`config.mk`:
```
export PLATFORM = asap7
export DESIGN_NAME = spi_frame_loader_flat
export DESIGN_NICKNAME = d
export VERILOG_FILES = /design/src/rtl/spi_frame_loader_if.sv /design/src/rtl/spi_frame_loader.sv /design/src/flat_wrapper.sv
export SDC_FILE = /design/constraint.sdc
export NUM_CORES = 1
export LEC_CHECK = 0
export ABC_AREA = 1
export BUFFER_PORTS_ARGS = -buffer_cell BUFx3_ASAP7_75t_R
export CAP_MARGIN = 40
export CORE_MARGIN = 2
export CORE_UTILIZATION = 45
export CORNER = BC
export DETAILED_ROUTE_END_ITERATION = 12
export GPL_ROUTABILITY_DRIVEN = 0
export PLACE_DENSITY = 0.7
export SETUP_SLACK_MARGIN = 20.0
export SKIP_LAST_GASP = 1
export SYNTH_ARGS = -nofsm -noshare
export SYNTH_HDL_FRONTEND = slang
export SYNTH_SLANG_ARGS = --single-unit
```
`constraint.sdc`:
```
# times in ps, capacitances in fF
create_clock -name clk -period 332 [get_ports clk]
set_clock_uncertainty 5 [all_clocks]
set_input_delay 66.4 -clock clk [delete_from_list [all_inputs] [get_ports clk]]
set_output_delay 66.4 -clock clk [all_outputs]
set_load 3 [all_outputs]
```
`src/rtl/spi_frame_loader_if.sv`:
```
// Framebuffer write port driven by the SPI frame loader and consumed by the R/G/B RAMs.
interface spi_frame_loader_if #(
    parameter int N = 10
);
    logic         we;
    logic [N-1:0] wadr;
    logic         R_wd;
    logic         G_wd;
    logic         B_wd;

    modport master (output we, wadr, R_wd, G_wd, B_wd);
    modport slave  (input  we, wadr, R_wd, G_wd, B_wd);
endinterface

```
`src/rtl/spi_frame_loader.sv`:
```
// SPI (mode 0, MSB first) command decoder that loads or clears the LED-matrix framebuffer.
module spi_frame_loader #(
    parameter int         N         = 10,
    parameter logic [7:0] CMD_LOAD  = 8'hA5,
    parameter logic [7:0] CMD_CLEAR = 8'hC3
) (
    input  logic               clk,
    input  logic               rst_n,
    input  logic               spi_sck,
    input  logic               spi_cs_n,
    input  logic               spi_mosi,
    spi_frame_loader_if.master fb,
    output logic               busy,
    output logic               frame_done,
    output logic               frame_err
);

    typedef enum logic [2:0] {
        S_IDLE,
        S_CMD,
        S_LOAD,
        S_PIX_A,
        S_PIX_B,
        S_DRAIN,
        S_CLEAR
    } state_e;

    localparam logic [N-1:0] ADR_LAST = '1;

    logic [2:0] sck_q;
    logic [2:0] cs_q;
    logic [1:0] mosi_q;
    logic       sck_rise;
    logic       cs_n_s;
    logic       cs_fall;
    logic       mosi_s;

    logic [2:0] bit_cnt_q;
    logic [7:0] shift_q;
    logic       byte_valid_q;

    state_e       state_q, state_d;
    logic [N-1:0] wadr_q, wadr_d;
    logic         we_q, we_d;
    logic [2:0]   rgb_q, rgb_d;
    logic [2:0]   pix_q, pix_d;
    logic         busy_q, busy_d;
    logic         done_q, done_d;
    logic         err_q, err_d;

    // Idle values of the pins (sck low, cs_n high) so reset never fakes an edge.
    always_ff @(posedge clk) begin
        // NOTE: every clocked assignment is non-blocking so all flops sample pre-edge values.
        if (!rst_n) begin
            sck_q  <= 3'b000;
            cs_q   <= 3'b111;
            mosi_q <= 2'b00;
        end else begin
            sck_q  <= {sck_q[1:0], spi_sck};
            cs_q   <= {cs_q[1:0], spi_cs_n};
            mosi_q <= {mosi_q[0], spi_mosi};
        end
    end

    assign sck_rise = sck_q[1] & ~sck_q[2];
    assign cs_n_s   = cs_q[1];
    assign cs_fall  = cs_q[2] & ~cs_q[1];
    assign mosi_s   = mosi_q[1];

    always_ff @(posedge clk) begin
        if (!rst_n) begin
            bit_cnt_q    <= 3'd0;
            shift_q      <= 8'h00;
            byte_valid_q <= 1'b0;
        end else begin
            byte_valid_q <= 1'b0;
            if (cs_n_s) begin
                bit_cnt_q <= 3'd0;
            end else if (sck_rise) begin
                shift_q      <= {shift_q[6:0], mosi_s};
                bit_cnt_q    <= bit_cnt_q + 3'd1;
                byte_valid_q <= (bit_cnt_q == 3'd7);
            end
        end
    end

    always_ff @(posedge clk) begin
        if (!rst_n) begin
            state_q <= S_IDLE;
            wadr_q  <= '0;
            we_q    <= 1'b0;
            rgb_q   <= 3'b000;
            pix_q   <= 3'b000;
            busy_q  <= 1'b0;
            done_q  <= 1'b0;
            err_q   <= 1'b0;
        end else begin
            state_q <= state_d;
            wadr_q  <= wadr_d;
            we_q    <= we_d;
            rgb_q   <= rgb_d;
            pix_q   <= pix_d;
            busy_q  <= busy_d;
            done_q  <= done_d;
            err_q   <= err_d;
        end
    end

    // Outputs are registered: the write for a state is prepared on the transition into it.
    always_comb begin
        // NOTE: defaults first so every path assigns every signal and no latch is inferred.
        state_d = state_q;
        wadr_d  = wadr_q;
        we_d    = 1'b0;
        rgb_d   = rgb_q;
        pix_d   = pix_q;
        done_d  = 1'b0;
        err_d   = 1'b0;

        case (state_q)
            S_IDLE: begin
                if (cs_fall) state_d = S_CMD;
            end
            S_CMD: begin
                if (byte_valid_q) begin
                    wadr_d = '0;
                    if (shift_q == CMD_LOAD) begin
                        state_d = S_LOAD;
                    end else if (shift_q == CMD_CLEAR) begin
                        state_d = S_CLEAR;
                        we_d    = 1'b1;
                        rgb_d   = 3'b000;
                    end else begin
                        state_d = S_DRAIN;
                        err_d   = 1'b1;
                    end
                end else if (cs_n_s) begin
                    state_d = S_IDLE;
                end
            end
            S_LOAD: begin
                // A byte completing together with cs_n rising still counts.
                if (byte_valid_q) begin
                    state_d = S_PIX_A;
                    we_d    = 1'b1;
                    rgb_d   = shift_q[6:4];
                    pix_d   = shift_q[2:0];
                end else if (cs_n_s) begin
                    state_d = S_IDLE;
                    err_d   = 1'b1;
                end
            end
            S_PIX_A: begin
                state_d = S_PIX_B;
                we_d    = 1'b1;
                wadr_d  = wadr_q + 1'b1;
                rgb_d   = pix_q;
            end
            S_PIX_B: begin
                if (wadr_q == ADR_LAST) begin
                    state_d = S_DRAIN;
                    done_d  = 1'b1;
                end else begin
                    state_d = S_LOAD;
                    wadr_d  = wadr_q + 1'b1;
                end
            end
            S_DRAIN: begin
                if (cs_n_s) state_d = S_IDLE;
            end
            S_CLEAR: begin
                if (wadr_q == ADR_LAST) begin
                    done_d  = 1'b1;
                    state_d = cs_n_s ? S_IDLE : S_DRAIN;
                end else begin
                    we_d   = 1'b1;
                    wadr_d = wadr_q + 1'b1;
                end
            end
            default: state_d = S_IDLE;
        endcase

        busy_d = (state_d == S_LOAD) || (state_d == S_PIX_A) ||
                 (state_d == S_PIX_B) || (state_d == S_CLEAR);
    end

    assign fb.we      = we_q;
    assign fb.wadr    = wadr_q;
    assign fb.R_wd    = rgb_q[2];
    assign fb.G_wd    = rgb_q[1];
    assign fb.B_wd    = rgb_q[0];
    assign busy       = busy_q;
    assign frame_done = done_q;
    assign frame_err  = err_q;

endmodule

```
`src/flat_wrapper.sv`:
```
// flat-port wrapper written by rule: the top's interface ports become plain ports
module spi_frame_loader_flat 
#(
    parameter int         N         = 10,
    parameter logic [7:0] CMD_LOAD  = 8'hA5,
    parameter logic [7:0] CMD_CLEAR = 8'hC3
)
  (clk, rst_n, spi_sck, spi_cs_n, spi_mosi, busy, frame_done, frame_err, fb_we, fb_wadr, fb_R_wd, fb_G_wd, fb_B_wd);
  spi_frame_loader_if #(.N(N)) fb_i ();
  input  logic clk;
  input  logic rst_n;
  input  logic spi_sck;
  input  logic spi_cs_n;
  input  logic spi_mosi;
  output logic busy;
  output logic frame_done;
  output logic frame_err;
  output wire logic [$bits(fb_i.we)-1:0] fb_we;
  output wire logic [$bits(fb_i.wadr)-1:0] fb_wadr;
  output wire logic [$bits(fb_i.R_wd)-1:0] fb_R_wd;
  output wire logic [$bits(fb_i.G_wd)-1:0] fb_G_wd;
  output wire logic [$bits(fb_i.B_wd)-1:0] fb_B_wd;
  assign fb_we = fb_i.we;
  assign fb_wadr = fb_i.wadr;
  assign fb_R_wd = fb_i.R_wd;
  assign fb_G_wd = fb_i.G_wd;
  assign fb_B_wd = fb_i.B_wd;
  spi_frame_loader #(.N(N), .CMD_LOAD(CMD_LOAD), .CMD_CLEAR(CMD_CLEAR)) u_core (.clk(clk), .rst_n(rst_n), .spi_sck(spi_sck), .spi_cs_n(spi_cs_n), .spi_mosi(spi_mosi), .fb(fb_i), .busy(busy), .frame_done(frame_done), .frame_err(frame_err));
endmodule
```
==> Word level (Yosys, flattened, before mapping) <==
Cells that the tools add are included.
{ "word_totals": {"output_inout_bits": 17, "in_bits": 5, "word_cells": 86, "reg_bits": 43} }
{ "op_classes": {"eq_ne": 19, "addsub": 2, "reduce_logical": 14, "mux": 31, "bitwise_logic": 6} }
{ "ops": {"columns": ["operator", "n"], "rows": [
  ["3-bit 2-to-1 mux", 12],
  ["10-bit case mux with 3 select lines", 1],
  ["3-bit case mux with 7 select lines", 1],
  ["10-bit 2-to-1 mux", 2],
  ["3-bit equality test (second input constant)", 6],
  ["8-bit equality test (second input constant)", 2],
  ["3-bit by 2-bit equality test with 1-bit output (second input constant)", 4],
  ["1-bit 2-to-1 mux", 11],
  ["10-bit by 1-bit adder with 10-bit output (second input constant)", 1],
  ["10-bit equality test (second input constant)", 1],
  ["3-bit case mux with 3 select lines", 1],
  ["2-bit by 1-bit != test with 1-bit output (second input constant)", 3],
  ["2-bit AND reduction", 3],
  ["3-bit nonzero test", 2],
  ["5-bit AND reduction", 1],
  ["2-bit != test (second input constant)", 2],
  ["1-bit NOT", 4],
  ["1-bit case mux with 4 select lines", 1],
  ["2-bit OR reduction", 2],
  ["3-bit by 1-bit adder with 3-bit output (second input constant)", 1],
  ["3-bit by 1-bit equality test with 1-bit output (second input constant)", 1],
  ["3-bit zero test", 1],
  ["1-bit logical OR", 3],
  ["3-bit AND reduction", 1],
  ["4 further kinds", 5]
]} }

==> Depth between registers and ports, before layout <==
Gate-level depths: netlist of run 1.
{ "depth": {"depth_word": 9, "ltp_mapped": 10, "ltp_nobuf": 10} }

==> Least setup slack after synthesis of run 1 <==
OpenSTA, ideal clock, no wires.
{ "synth_timing": {"path_type": "register to register", "startpoint": "register u_core.state_q[2]", "endpoint": "register u_core.wadr_q[8], in the netlist u_core.fb.wadr[8]", "n_path_buf": 1, "period_less_slack_ps": 217.7, "setup_time_ps": 15.3, "arrival_ps": 197.5, "slack_ps": 114.3, "required_ps": 311.7, "path_stages_with_launch": 11, "path_cell_list": "DFFHQNx1 INVx4 NOR2x2 NAND2x2 INVx4 NAND2x2 INVx2 AOI21x1 BUFx6f AOI21x1 NOR2x2"} }
{ "synth_via": {"elab_chain_cells": 4, "elab_cells_between_ends": 10, "classes_between": "eq/ne (6); mux (1); reduce/logical (3)"} }
{ "synth_lines": {"columns": ["item", "line_no", "text"], "rows": [
  ["start, declared", "spi_frame_loader.sv:42", "state_e state_q, state_d;"],
  ["start signal, assigned", "spi_frame_loader.sv:98", "state_q <= state_d;"],
  ["3-bit equality test", "spi_frame_loader.sv:120", "case (state_q)"],
  ["2-bit OR reduction (no source line)", null, null],
  ["2-bit != test (no source line) / 3-bit nonzero test (equally long branches)", null, null],
  ["3-bit AND reduction (no source line)", null, null],
  ["end signal, assigned", "spi_frame_loader.sv:99", "wadr_q <= wadr_d;"],
  ["end, declared", "spi_frame_loader.sv:43", "logic [N-1:0] wadr_q, wadr_d;"]
]} }
Parallel ways exist; a longest one is shown, timed or not.
A chain may end at the register's enable or synchronous reset.

==> Worst setup path after layout of run 1 <==
Same ends and word-level chain as after synthesis.

==> results of run 1 <==
==> layout make-up <==
cell class,instances,share of cell area (%)
Clock buffer,6,1.20
Timing Repair Buffer,23,5.50
Sequential cell,43,34.3
Multi-Input combinational cell,163,48.1
Clock inverter,2,0.399
Inverter,43,5.54
Tap cell,62,4.95
==> Yosys cell counts <==
cell	number
DFFHQNx1_ASAP7_75t_R	43
INVx1_ASAP7_75t_R	38
AOI21x1_ASAP7_75t_R	30
NOR2x1_ASAP7_75t_R	23
NAND2x1_ASAP7_75t_R	20
AO21x1_ASAP7_75t_R	18
AND3x1_ASAP7_75t_R	10
NOR2x2_ASAP7_75t_R	10
OAI21x1_ASAP7_75t_R	9
AND2x2_ASAP7_75t_R	8
OA21x2_ASAP7_75t_R	8
NAND3x1_ASAP7_75t_R	6
BUFx2_ASAP7_75t_R	5
NAND2x2_ASAP7_75t_R	5
AO32x1_ASAP7_75t_R	3
BUFx6f_ASAP7_75t_R	3
OA211x2_ASAP7_75t_R	3
XOR2x2_ASAP7_75t_R	3
INVx2_ASAP7_75t_R	2
INVx4_ASAP7_75t_R	2
NOR3x1_ASAP7_75t_R	2
AOI221x1_ASAP7_75t_R	1
AOI22x1_ASAP7_75t_R	1
BUFx3_ASAP7_75t_R	1
INVx3_ASAP7_75t_R	1
OR2x2_ASAP7_75t_R	1
OR4x1_ASAP7_75t_R	1
OR5x1_ASAP7_75t_R	1
==> kinds of logic (layout without fill, tap and decap cells) <==
logic type,Yosys count,count (layout),share of synthesized area (%)
buf+inv,52,74,8.83
xor+xnor,3,3,1.46
simple gates,87,87,27.6
compound gates,73,73,24.2
flops,43,43,38.0
==> sequential cells by signal (all words and copies together), names as in the netlist <==
register and count:
u_core.state_q 3, u_core.frame_done 1, u_core.frame_err 1, u_core.busy 1, u_core.fb.we 1, u_core.bit_cnt_q 3
u_core.mosi_q 2, u_core.rgb_q 3, u_core.pix_q 3, u_core.shift_q 8, u_core.cs_q 3, u_core.byte_valid_q 1
u_core.sck_q 3, u_core.fb.wadr 10
==> per-layer routing <==
layer / track usage (%) / up-vias / wire length [µm]
M7: 0 / - / 0
M2: 8.39 / 1076 / 205
M1: - / 871 / -
M4: 1.45 / 14 / 28
M3: 8.70 / 50 / 265
M5: 1.08 / 0 / 9
M6: 0 / 0 / 0
==> where the power goes <==
group          leakage, µW  switching (µW)  total, µW  internal (µW)
logic               0.0149            11.8       19.2           7.45
registers          0.00698            1.88        198            196
clock network     0.000359            65.4       93.2           27.8
==> metrics by stage <==
stage	area [µm²]	hold WS, ps	total power, µW	utilization, %
6_report	36.6	26.8	310	51.5
5_1_grt	36.6	25.5	319	51.5
4_1_cts	36.6	26.9	313	51.5
3_5_place_dp	36.0	25.8	225	50.7
3_3_place_gp	36.0	25.6	225	50.7
2_1_floorplan	33.0	25.4	222	-
==> final timing paths <==
path	start	endpoint	slack [ps]	cells past startpoint
max	u_core.state_q[2]$_SDFF_PN0_	u_core.fb.wadr[8]$_SDFFE_PN0P_	82	10
min	u_core.cs_q[0]$_SDFF_PN1_	u_core.cs_q[1]$_SDFF_PN1_	27	1
max reg2reg	u_core.state_q[2]$_SDFF_PN0_	u_core.fb.wadr[8]$_SDFFE_PN0P_	82	10
min reg2reg	u_core.cs_q[0]$_SDFF_PN1_	u_core.cs_q[1]$_SDFF_PN1_	27	1
==> reports/qor.log, run 1 <==
qor: job.maxCapViolations 0
qor: cts.cts_max_level 2
qor: detailed_routing.route.antenna.remaining_nets 0
qor: floorplanning.count_of_standard_cell_rows 31
qor: sta.report.final.hold_viol_count 0
qor: setup_path.worst_setup_path_start_kind register
qor: final_layout.instances_no_fill 342
qor: global_routing.global_route.usage.total 4.08%
qor: sta.min_period 250 ps
qor: pwr.power_density 8490 nW/µm²
qor: setup_path.timing.setup.critical_path_class reg2reg
qor: final_layout.fraction_of_layout_instances_using_a_drive_strength_above_1 26.4%
qor: detailed_routing.via_count 2011
qor: status.outcome finished, final reports clean
qor: synth.netlist.top_cell.by_area DFFHQNx1_ASAP7_75t_R
qor: placed_design.dpl.hpwl 414 µm
qor: setup_path.path_cells INVx4 -> NOR2x2 -> NAND2x2 -> INVx4 -> NAND2x2 -> INVx2 -> AOI21x1 -> BUFx3 -> AOI21x1 -> NOR2x2
qor: final_layout.num-fill-cells 391
qor: cts.clk-insertion-delay-late 41 ps
qor: cts.cts.repair_timing.setup_buffer_count 0
qor: detailed_routing.postRouteWirelength 509 µm
qor: synth.synth_top_cell_area_share 38.0%
qor: final_layout.layout_commonest_cell DFFHQNx1_ASAP7_75t_R
qor: synth.synth.ff_latch_count 43
qor: synth.mappedNetlistArea 33.0 µm²
qor: pwr.leakage 0.0222 µW
qor: global_routing.maximum_number_of_pins_on_one_net_before_global_route_repair 17
qor: setup_path.crit_path_leading_delay_family simple AND/OR/NAND/NOR gates
qor: cts.root_buffer BUFx2_ASAP7_75t_R
qor: setup_path.critical_path_peak_fanout 10
qor: cts.numCtsBuffers 5
qor: final_layout.final-seq-area 12.5 µm²
qor: synth.synth_area_leaders DFFHQNx1_ASAP7_75t_R (38%), AOI21x1_ASAP7_75t_R (11%), NOR2x1_ASAP7_75t_R (6.1%), NAND2x1_ASAP7_75t_R (5.3%), INVx1_ASAP7_75t_R (5.0%)
qor: placed_design.placedCellCount 334
qor: floorplanning.core 71.0 µm²
qor: global_routing.globalRouteOverflowTotal 0
qor: cts.cts_sinks 43
qor: setup_path.timing.critical_path.slowest_cell_delay 60 ps
qor: floorplanning.die-width 12.6 µm
qor: setup_path.worst-endpoint-arrival 278 ps
qor: floorplanning.num_io_pins 22
qor: sta.max_slew_violation_count 0
qor: cts.cts_repair_resize_count 0
qor: sta.rsz0062_at_grt false
qor: placed_design.numPortBuffers 21
qor: global_routing.grt_pass1_wl 874 µm
qor: final_layout.areaGrowthSynthToFinish 10.6%
qor: final_layout.insertedDiodeCount 0
qor: floorplanning.floorplan.die_area 158 µm²
qor: detailed_routing.first_pass_iters 3
qor: synth.synth_cells 258
qor: setup_path.worst-path-buf-inv 4
qor: setup_path.end_kind register
qor: placed_design.pre_cts_ws 80.1 ps
qor: synth.yosysWarnings 1
qor: setup_path.critical_path.slowest_cell DFFHQNx1_ASAP7_75t_R
qor: synth.avgSynthCellArea 0.128 µm²
qor: detailed_routing.drc_errors 0
qor: sta.timing.setup.tns 0 ps
qor: detailed_routing.vias_per_cell 5.88
qor: setup_path.cp_data_required_time 359 ps
qor: detailed_routing.wl_per_cell 1.49 µm
qor: final_layout.net_total_in_the_final_layout 284
qor: floorplanning.die_ht 12.6 µm
qor: final_layout.multi_input_comb_area 17.6 µm²
qor: cts.tritoncts done
qor: synth.ys_seq_area_share 38.0%
qor: sta.fin_crit_sh 75.4%
qor: cts.clockBufferDepth 2
qor: sta.relSlewSlack 72.8%
qor: pwr.vdd.ir_drop.worst 0.00198 V
qor: sta.worstMarginPinSlew 86.9 ps
qor: sta.final-setup-viol-count 0
qor: floorplanning.initial_utilization 46.6%
qor: cts.clock_pin_slew_on_the_worst_setup_and_hold_paths 29 ps
qor: cts.ctsHoldBuffers 0
qor: sta.max_clock_freq 3990 MHz
qor: final_layout.commonest_non_fill_non_tap_cells_in_the_layout DFFHQNx1_ASAP7_75t_R (43), INVx1_ASAP7_75t_R (38), AOI21x1_ASAP7_75t_R (30), NOR2x1_ASAP7_75t_R (23), BUFx3_ASAP7_75t_R (23)
qor: detailed_routing.drt_iter0_markers 74
qor: synth.yosys.cell_types.count 28
qor: synth.synthesis.nets 263
qor: sta.setup_slack 81.5 ps
qor: hold_path.timing.hold.worst.class reg2reg
qor: global_routing.grt_pass1_vias 2008
Note: power is estimated with default switching activity, not from simulation.
==> run 2, diff against run 1 <==
--- a/config.mk
+++ b/config.mk
@@ -5,7 +5,7 @@
 export SDC_FILE = /design/constraint.sdc
 export NUM_CORES = 1
 export LEC_CHECK = 0
-export ABC_AREA = 1
+export ABC_AREA = 0
 export BUFFER_PORTS_ARGS = -buffer_cell BUFx3_ASAP7_75t_R
 export CAP_MARGIN = 40
 export CORE_MARGIN = 2
@@ -13,7 +13,7 @@
 export CORNER = BC
 export DETAILED_ROUTE_END_ITERATION = 12
 export GPL_ROUTABILITY_DRIVEN = 0
-export PLACE_DENSITY = 0.7
+export PLACE_DENSITY = 0.73
 export SETUP_SLACK_MARGIN = 20.0
 export SKIP_LAST_GASP = 1
 export SYNTH_ARGS = -nofsm -noshare
==> constraint.sdc (replaced) <==
# times in ps, capacitances in fF
create_clock -name clk -period 220 [get_ports clk]
set_clock_uncertainty 5 [all_clocks]
set_input_delay 44 -clock clk [delete_from_list [all_inputs] [get_ports clk]]
set_output_delay 44 -clock clk [all_outputs]
set_load 3 [all_outputs]
==> run 2 against run 1 <==
Compared with the run above:
- clock power is 79% higher
- via count rose by 3.2%
- combinational power shrank 7%
- flip-flop and latch count is the same
- critical path type unchanged
- fmax up 24%
- die area down 6.6%
- largest power group unchanged
- cell area decreased by 3.5%
- worst hold slack worse by 20 ps
- synthesized cell count decreased by 8.9%
- sequential share of layout area rose by 1.4 points
- worst setup slack got worse by 64 ps
- non-clock buffer count increased by 21
==> reports/qor.log, run 2 <==
qor: status.outcome finished, final reports clean
qor: setup_path.crit_path_leading_delay_family simple AND/OR/NAND/NOR gates
qor: synth.synth.ff_latch_count 43 [unchanged]
qor: synth.yosysWarnings 1 [unchanged]
qor: setup_path.critical_path.slowest_cell DFFHQNx1_ASAP7_75t_R
qor: final_layout.finalCoreUtilization 56.0% [+4.5 points]
qor: pwr.power_density 13700 nW/µm² [+62%]
qor: final_layout.areaGrowthSynthToFinish 18.2%
qor: synth.avgSynthCellArea 0.127 µm² [-0.82%]
qor: sta.min_period 202 ps [-48.4 ps]
qor: placed_design.dpl.hpwl 368 µm [-11%]
qor: setup_path.worst-path-buf-inv 1 [-3]
qor: floorplanning.core 63.0 µm² [-11%]
qor: global_routing.globalRouteOverflowTotal 0 [unchanged]
qor: global_routing.gr-usage-m3 8.29% [-0.41 points]
qor: synth.synth_area_leaders DFFHQNx1_ASAP7_75t_R (42%), OA211x2_ASAP7_75t_R (7.0%), NAND2x1_ASAP7_75t_R (5.9%), OA21x2_ASAP7_75t_R (5.8%), INVx1_ASAP7_75t_R (5.0%)
qor: global_routing.top_usage_layer M2
qor: final_layout.fraction_of_layout_instances_using_a_drive_strength_above_1 42.7% [+16 points]
qor: setup_path.critical_path_peak_fanout 4 [-6]
qor: sta.report.final.hold_viol_count 0 [unchanged]
qor: pwr.vdd.ir_drop.worst 0.00340 V [+72%]
qor: synth.yosysMostFrequentCell DFFHQNx1_ASAP7_75t_R
qor: sta.max_slew_violation_count 0 [unchanged]
qor: detailed_routing.first_pass_iters 2 [-1]
qor: sta.timing.setup.tns 0 ps [unchanged]
qor: setup_path.cp_data_required_time 257 ps [-103 ps]
qor: global_routing.global_route.usage.total 4.34% [+0.26 points]
qor: sta.rsz0062_at_grt true
qor: detailed_routing.wl_per_cell 1.53 µm [+2.6%]
qor: hold_path.timing.hold.worst.class in2reg
qor: detailed_routing.drt_iter0_markers 53 [-28%]
qor: placed_design.numPortBuffers 21 [unchanged]
qor: sta.final-setup-viol-count 0 [unchanged]
qor: cts.clock_pin_slew_on_the_worst_setup_and_hold_paths 28 ps [about the same]
qor: global_routing.grt_pass1_wl 857 µm [-1.9%]
qor: cts.clockBufferDepth 2 [unchanged]
qor: synth.mappedNetlistArea 29.8 µm² [-9.7%]
qor: synth.synth_top_cell_area_share 42.0% [+4.1 points]
qor: floorplanning.die-width 12.1 µm [-3.4%]
qor: cts.tritoncts done
qor: job.maxCapViolations 0 [unchanged]
qor: floorplanning.initial_utilization 47.4% [+0.82 points]
qor: synth.synth_cells 235 [-8.9%]
qor: synth.async_reset_ff_share 0% [unchanged]
qor: setup_path.end_kind register
qor: floorplanning.die_ht 12.1 µm [-3.4%]
qor: floorplanning.count_of_standard_cell_rows 29 [-6.5%]
qor: final_layout.instances_no_fill 332 [-2.9%]
qor: detailed_routing.drc_errors 0 [unchanged]
qor: synth.synth.top_cells.by_count DFFHQNx1_ASAP7_75t_R (43), INVx1_ASAP7_75t_R (34), NAND2x1_ASAP7_75t_R (20), OA211x2_ASAP7_75t_R (18), OA21x2_ASAP7_75t_R (17)
qor: synth.yosys.cell_types.count 30 [+7.1%]
qor: sta.relSlewSlack 70.5% [-2.3 points]
qor: sta.max_clock_freq 4950 MHz [+24%]
qor: global_routing.grt_use_m4 1.79% [+0.34 points]
qor: global_routing.gr-usage-m2 9.91% [+1.5 points]
qor: synth.synth_flop_cell DFFHQNx1_ASAP7_75t_R
qor: final_layout.largest_register_ff_count 10 [unchanged]
qor: final_layout.insertedDiodeCount 0 [unchanged]
qor: cts.root_buffer BUFx2_ASAP7_75t_R
qor: setup_path.timing.setup.critical_path_class reg2reg
qor: floorplanning.floorplan.die_area 147 µm² [-6.6%]
qor: setup_path.path_cells OR5x1 -> BUFx3 -> OR3x1 -> OR2x2 -> OA21x2 -> OA21x2 -> OA21x2
qor: floorplanning.num_io_pins 22 [unchanged]
qor: placed_design.placedCellCount 313 [-6.3%]
qor: cts.ctsHoldBuffers 0 [unchanged]
qor: final_layout.net_total_in_the_final_layout 278 [-2.1%]
qor: final_layout.layout_commonest_cell BUFx3_ASAP7_75t_R
qor: setup_path.cp_common_cell OA21x2_ASAP7_75t_R
qor: global_routing.maximum_number_of_pins_on_one_net_before_global_route_repair 37 [+20]
qor: setup_path.worst-endpoint-arrival 239 ps [-39 ps]
qor: final_layout.commonest_non_fill_non_tap_cells_in_the_layout BUFx3_ASAP7_75t_R (44), DFFHQNx1_ASAP7_75t_R (40), INVx1_ASAP7_75t_R (32), NAND2x1_ASAP7_75t_R (20), OA211x2_ASAP7_75t_R (18)
qor: synth.netlist.top_cell.by_area DFFHQNx1_ASAP7_75t_R
qor: sta.fin_crit_sh 91.9% [+16 points]
qor: synth.synthesis.nets 240 [-8.7%]
qor: detailed_routing.vias_per_cell 6.25 [+6.3%]
qor: pwr.leakage 0.0256 µW [+15%]
qor: cts.cts_max_level 2 [unchanged]
qor: detailed_routing.route.antenna.remaining_nets 0 [unchanged]
qor: detailed_routing.via_count 2075 [+3.2%]
qor: cts.numCtsBuffers 5 [unchanged]
qor: detailed_routing.postRouteWirelength 507 µm [-0.39%]
qor: setup_path.timing.critical_path.slowest_cell_delay 42 ps [-18 ps]
qor: global_routing.grt_pass1_vias 1896 [-5.6%]
qor: pwr.totalPowerFinal 484 µW [+56%]
qor: cts.cts_sinks 43 [unchanged]
qor: sta.worstMarginPinSlew 94.3 ps [+7.44 ps]
qor: setup_path.worst_setup_path_start_kind register
qor: synth.ys_seq_area_share 42.0% [+4.1 points]
qor: cts.clk-insertion-delay-late 40 ps [about the same]
[run 2: cells by family after synthesis]
group           count (synthesis)  share of synthesized area [%]
xor+xnor                        2                           1.07
flops                          43                           42.0
compound gates                 58                           22.0
buf+inv                        48                           8.84
simple gates                   84                           26.0
[run 2: power breakdown]
group / internal (µW) / switching, µW / total [µW]
combinational: 8.07 / 9.84 / 17.9
sequential: 296 / 3.05 / 299
clock: 73.1 / 94.1 / 167
total: 377 / 107 / 484
[run 2: cell type report]
cell class	count	area, µm²
Tap cell	58	1.69
Sequential cell	43	12.6
Clock buffer	8	0.744
Fill cell	324	27.7
Multi-Input combinational cell	144	14.8
Timing Repair Buffer	44	3.85
Inverter	35	1.62
[run 2: routing by layer]
layer | share of wire, % | wire (µm)
M7 | 0 | 0
M4 | 6.9 | 35
M5 | 2.2 | 11
M2 | 43 | 219
M6 | 0 | 0
M3 | 47 | 240
[run 2: final timing paths]
kind | cells past startpoint | end | start | slack [ps]
setup / recovery | 7 | u_core.fb.wadr[9]$_SDFFE_PN0P_ | u_core.fb.wadr[4]$_SDFFE_PN0P_ | 18
setup reg to reg | 7 | u_core.fb.wadr[9]$_SDFFE_PN0P_ | u_core.fb.wadr[4]$_SDFFE_PN0P_ | 18
hold reg to reg | 1 | u_core.cs_q[1]$_SDFF_PN1_ | u_core.cs_q[0]$_SDFF_PN1_ | 27
hold / removal | 2 | u_core.sck_q[0]$_SDFF_PN0_ | spi_sck | 7
[run 2: stage by stage]
step,hold WS [ps],cell area (µm²),worst slack [ps]
6_report,6.68,35.3,17.9
5_1_grt,2.93,35.3,13.3
4_1_cts,5.94,34.5,15.6
3_5_place_dp,26.1,33.4,7.26
3_3_place_gp,25.5,33.4,8.81
2_1_floorplan,25.4,30.1,3.39
[run 2: timing repair]
| action | CTS | global route |
|---|---|---|
| setup endpoints to repair | 12 | 11 |
| setup buffers | 3 | 8 |
| gates resized for setup | 2 | 2 |
| pin swaps | 5 | 2 |
==> run 3, diff against run 2 <==
--- a/config.mk
+++ b/config.mk
@@ -14,6 +14,7 @@
 export DETAILED_ROUTE_END_ITERATION = 12
 export GPL_ROUTABILITY_DRIVEN = 0
 export PLACE_DENSITY = 0.73
+export RECOVER_POWER = 100
 export SETUP_SLACK_MARGIN = 20.0
 export SKIP_LAST_GASP = 1
 export SYNTH_ARGS = -nofsm -noshare
==> run 3 against run 2 <==
Compared with the run above:
- die area stayed put
- register-to-register slack worse by 6 ps
- critical path depth is 1 lower
- critical path type unchanged
- largest cell class unchanged
- utilization is 0.81 points lower
- routed wire length is 0.20% lower
==> reports/qor.log, run 3 (same netlist as run 2, synthesis figures left out) <==
qor: final_layout.multi_input_comb_area 14.6 µm² [-0.99%]
qor: placed_design.dpl.hpwl 368 µm [unchanged]
qor: setup_path.worst_setup_path_start_kind register
qor: global_routing.global_route.usage.total 4.34% [unchanged]
qor: setup_path.worst-endpoint-arrival 235 ps [-4 ps]
qor: floorplanning.initial_utilization 47.4% [unchanged]
qor: setup_path.timing.rr.start u_core.state_q[0]$_SDFF_PN0_
qor: final_layout.areaGrowthSynthToFinish 16.5%
qor: final_layout.fraction_of_layout_instances_using_a_drive_strength_above_1 41.2% [-1.5 points]
qor: pwr.vdd.ir_drop.worst 0.00340 V [-0.17%]
qor: cts.root_buffer BUFx2_ASAP7_75t_R
qor: setup_path.rr_endpoint u_core.fb.wadr[3]$_SDFFE_PN0P_
qor: setup_path.cp_num_cells 6 [-1]
qor: final_layout.insertedDiodeCount 0 [unchanged]
qor: global_routing.grt_pass1_wl 857 µm [unchanged]
qor: sta.timing.setup.tns 0 ps [unchanged]
qor: detailed_routing.wl_per_cell 1.52 µm [-0.20%]
qor: hold_path.number_of_cells_on_the_worst_hold_path 2 [unchanged]
qor: cts.numCtsBuffers 5 [unchanged]
qor: global_routing.grt_pass1_vias 1896 [unchanged]
qor: cts.clockBufferDepth 2 [unchanged]
qor: setup_path.timing.setup.critical_path_class reg2reg
qor: pwr.totalPowerFinal 483 µW [-0.13%]
qor: sta.max_clock_freq 4820 MHz [-2.7%]
qor: final_layout.layout_commonest_cell DFFHQNx1_ASAP7_75t_R
qor: final_layout.num-fill-cells 347 [+7.1%]
qor: sta.min_period 208 ps [+5.55 ps]
qor: sta.report.final.hold_viol_count 0 [unchanged]
qor: detailed_routing.first_pass_iters 2 [unchanged]
qor: setup_path.worst-path-buf-inv 1 [unchanged]
qor: cts.cts_max_level 2 [unchanged]
qor: floorplanning.core 63.0 µm² [unchanged]
qor: hold_path.timing.hold.worst.class in2reg
qor: cts.tritoncts done
qor: setup_path.cp_data_required_time 247 ps [-9 ps]
qor: sta.worstMarginPinSlew 94.3 ps [-0.00142 ps]
qor: detailed_routing.drc_errors 0 [unchanged]
qor: cts.clock_pin_slew_on_the_worst_setup_and_hold_paths 28 ps [about the same]
qor: sta.rsz0062_at_grt true
qor: final_layout.instances_no_fill 332 [unchanged]
qor: setup_path.end_kind register
qor: pwr.leakage 0.0243 µW [-5.0%]
qor: placed_design.numPortBuffers 21 [unchanged]
qor: cts.cts_sinks 43 [unchanged]
qor: final_layout.largest_register_ff_count 10 [unchanged]
qor: global_routing.maximum_number_of_pins_on_one_net_before_global_route_repair 37 [unchanged]
qor: setup_path.path_cells BUFx2 -> AND2x4 -> AO22x1 -> AND2x2 -> AND5x1 -> OA21x2
qor: setup_path.timing.critical_path.from u_core.state_q[0]$_SDFF_PN0_
qor: setup_path.rrSetupSlack 12 ps [-6 ps]
qor: setup_path.worstRegToRegCells 6 [-1]
qor: floorplanning.floorplan.die_area 147 µm² [unchanged]
qor: sta.final-setup-viol-count 0 [unchanged]
qor: sta.relSlewSlack 70.5% [about the same]
qor: final_layout.net_total_in_the_final_layout 278 [unchanged]
qor: final_layout.finalCoreUtilization 55.2% [-0.81 points]
qor: job.maxCapViolations 0 [unchanged]
qor: floorplanning.die_ht 12.1 µm [unchanged]
qor: sta.hold-worst-slack 6.82 ps [+0.145 ps]
qor: status.outcome finished, final reports clean
qor: cts.clk-insertion-delay-late 40 ps [about the same]
qor: final_layout.commonest_non_fill_non_tap_cells_in_the_layout DFFHQNx1_ASAP7_75t_R (42), INVx1_ASAP7_75t_R (32), BUFx2_ASAP7_75t_R (30), BUFx3_ASAP7_75t_R (21), NAND2x1_ASAP7_75t_R (20)
qor: sta.fin_crit_sh 94.4% [+2.5 points]
qor: detailed_routing.drt_iter0_markers 44 [-17%]
qor: global_routing.globalRouteOverflowTotal 0 [unchanged]
qor: placed_design.placedCellCount 313 [unchanged]
qor: setup_path.critical_path.slowest_cell DFFHQNx1_ASAP7_75t_R
qor: detailed_routing.vias_per_cell 6.27 [+0.24%]
qor: setup_path.timing.critical_path.slowest_cell_delay 59 ps [+17 ps]
qor: floorplanning.num_io_pins 22 [unchanged]
qor: pwr.power_density 13900 nW/µm² [+1.3%]
qor: floorplanning.die-width 12.1 µm [unchanged]
qor: detailed_routing.via_count 2080 [+0.24%]
qor: detailed_routing.postRouteWirelength 506 µm [-0.20%]
qor: sta.max_slew_violation_count 0 [unchanged]
qor: setup_path.worst_setup_endpoint u_core.fb.wadr[3]$_SDFFE_PN0P_
qor: detailed_routing.route.antenna.remaining_nets 0 [unchanged]
qor: setup_path.critical_path_peak_fanout 8 [+4]
qor: final_layout.final-seq-area 12.6 µm² [-0.23%]
qor: setup_path.crit_path_leading_delay_family simple AND/OR/NAND/NOR gates
qor: floorplanning.count_of_standard_cell_rows 29 [unchanged]
-- run 3: cell count changes in the layout (fill, tap and decap cells not counted) --
| cell | before | now |
|---|---|---|
| OR3x1_ASAP7_75t_R | 6 | 7 |
| DFFHQNx1_ASAP7_75t_R | 40 | 42 |
| OR3x2_ASAP7_75t_R | 1 | 0 |
| AND2x2_ASAP7_75t_R | 13 | 15 |
| AO22x2_ASAP7_75t_R | 1 | 0 |
| AO22x1_ASAP7_75t_R | 0 | 1 |
| BUFx3_ASAP7_75t_R | 44 | 21 |
| AND2x4_ASAP7_75t_R | 3 | 1 |
| BUFx2_ASAP7_75t_R | 7 | 30 |
| DFFHQNx2_ASAP7_75t_R | 3 | 1 |
-- run 3: area by class of cell --
class / count / area share (%)
multi-input combinational: 144 / 42.1
tap: 58 / 4.87
clock buffer: 8 / 2.14
sequential: 43 / 36.1
timing repair buffer: 44 / 10.1
inverter: 35 / 4.66
-- run 3: where the power goes --
group          switching, µW  leakage (µW)  internal, µW  total, µW
logic                   9.77        0.0168          7.89       17.7
registers               3.04       0.00703           296        299
clock network           93.8      0.000533          73.1        167
-- run 3: stage by stage --
step / setup WS [ps] / area (µm²)
2_1_floorplan: 3.39 / 30.1
3_3_place_gp: 8.81 / 33.4
3_5_place_dp: 7.26 / 33.4
4_1_cts: 15.6 / 34.5
5_1_grt: 7.84 / 34.8
6_report: 12.3 / 34.8
-- run 3: what timing repair did --
action / in CTS / in global routing
setup endpoints to repair: 12 / 11
gates resized for setup: 2 / 2
setup buffers: 3 / 8
pin swaps: 5 / 2
hold buffers: 0 / 0
-- run 3: worst min path at each step --
| stage | startpoint | end | slack [ps] |
|---|---|---|---|
| after floorplan | u_core.cs_q[0]$_SDFF_PN1_ | u_core.cs_q[1]$_SDFF_PN1_ | 25 |
| after global placement | u_core.cs_q[0]$_SDFF_PN1_ | u_core.cs_q[1]$_SDFF_PN1_ | 26 |
| after detailed placement | u_core.cs_q[0]$_SDFF_PN1_ | u_core.cs_q[1]$_SDFF_PN1_ | 26 |
| after CTS | spi_mosi | u_core.mosi_q[0]$_SDFF_PN0_ | 6 |
| after global routing | spi_mosi | u_core.mosi_q[0]$_SDFF_PN0_ | 3 |
| final | spi_sck | u_core.sck_q[0]$_SDFF_PN0_ | 7 |
-- run 3: routing by layer --
metal	GRT usage [%]	routed length, µm	vias to the layer above
M1	-	-	870
M6	0	0	0
M2	9.91	218	1109
M4	1.79	34	16
M7	0	0	-
M3	8.29	242	85
M5	1.10	10	0
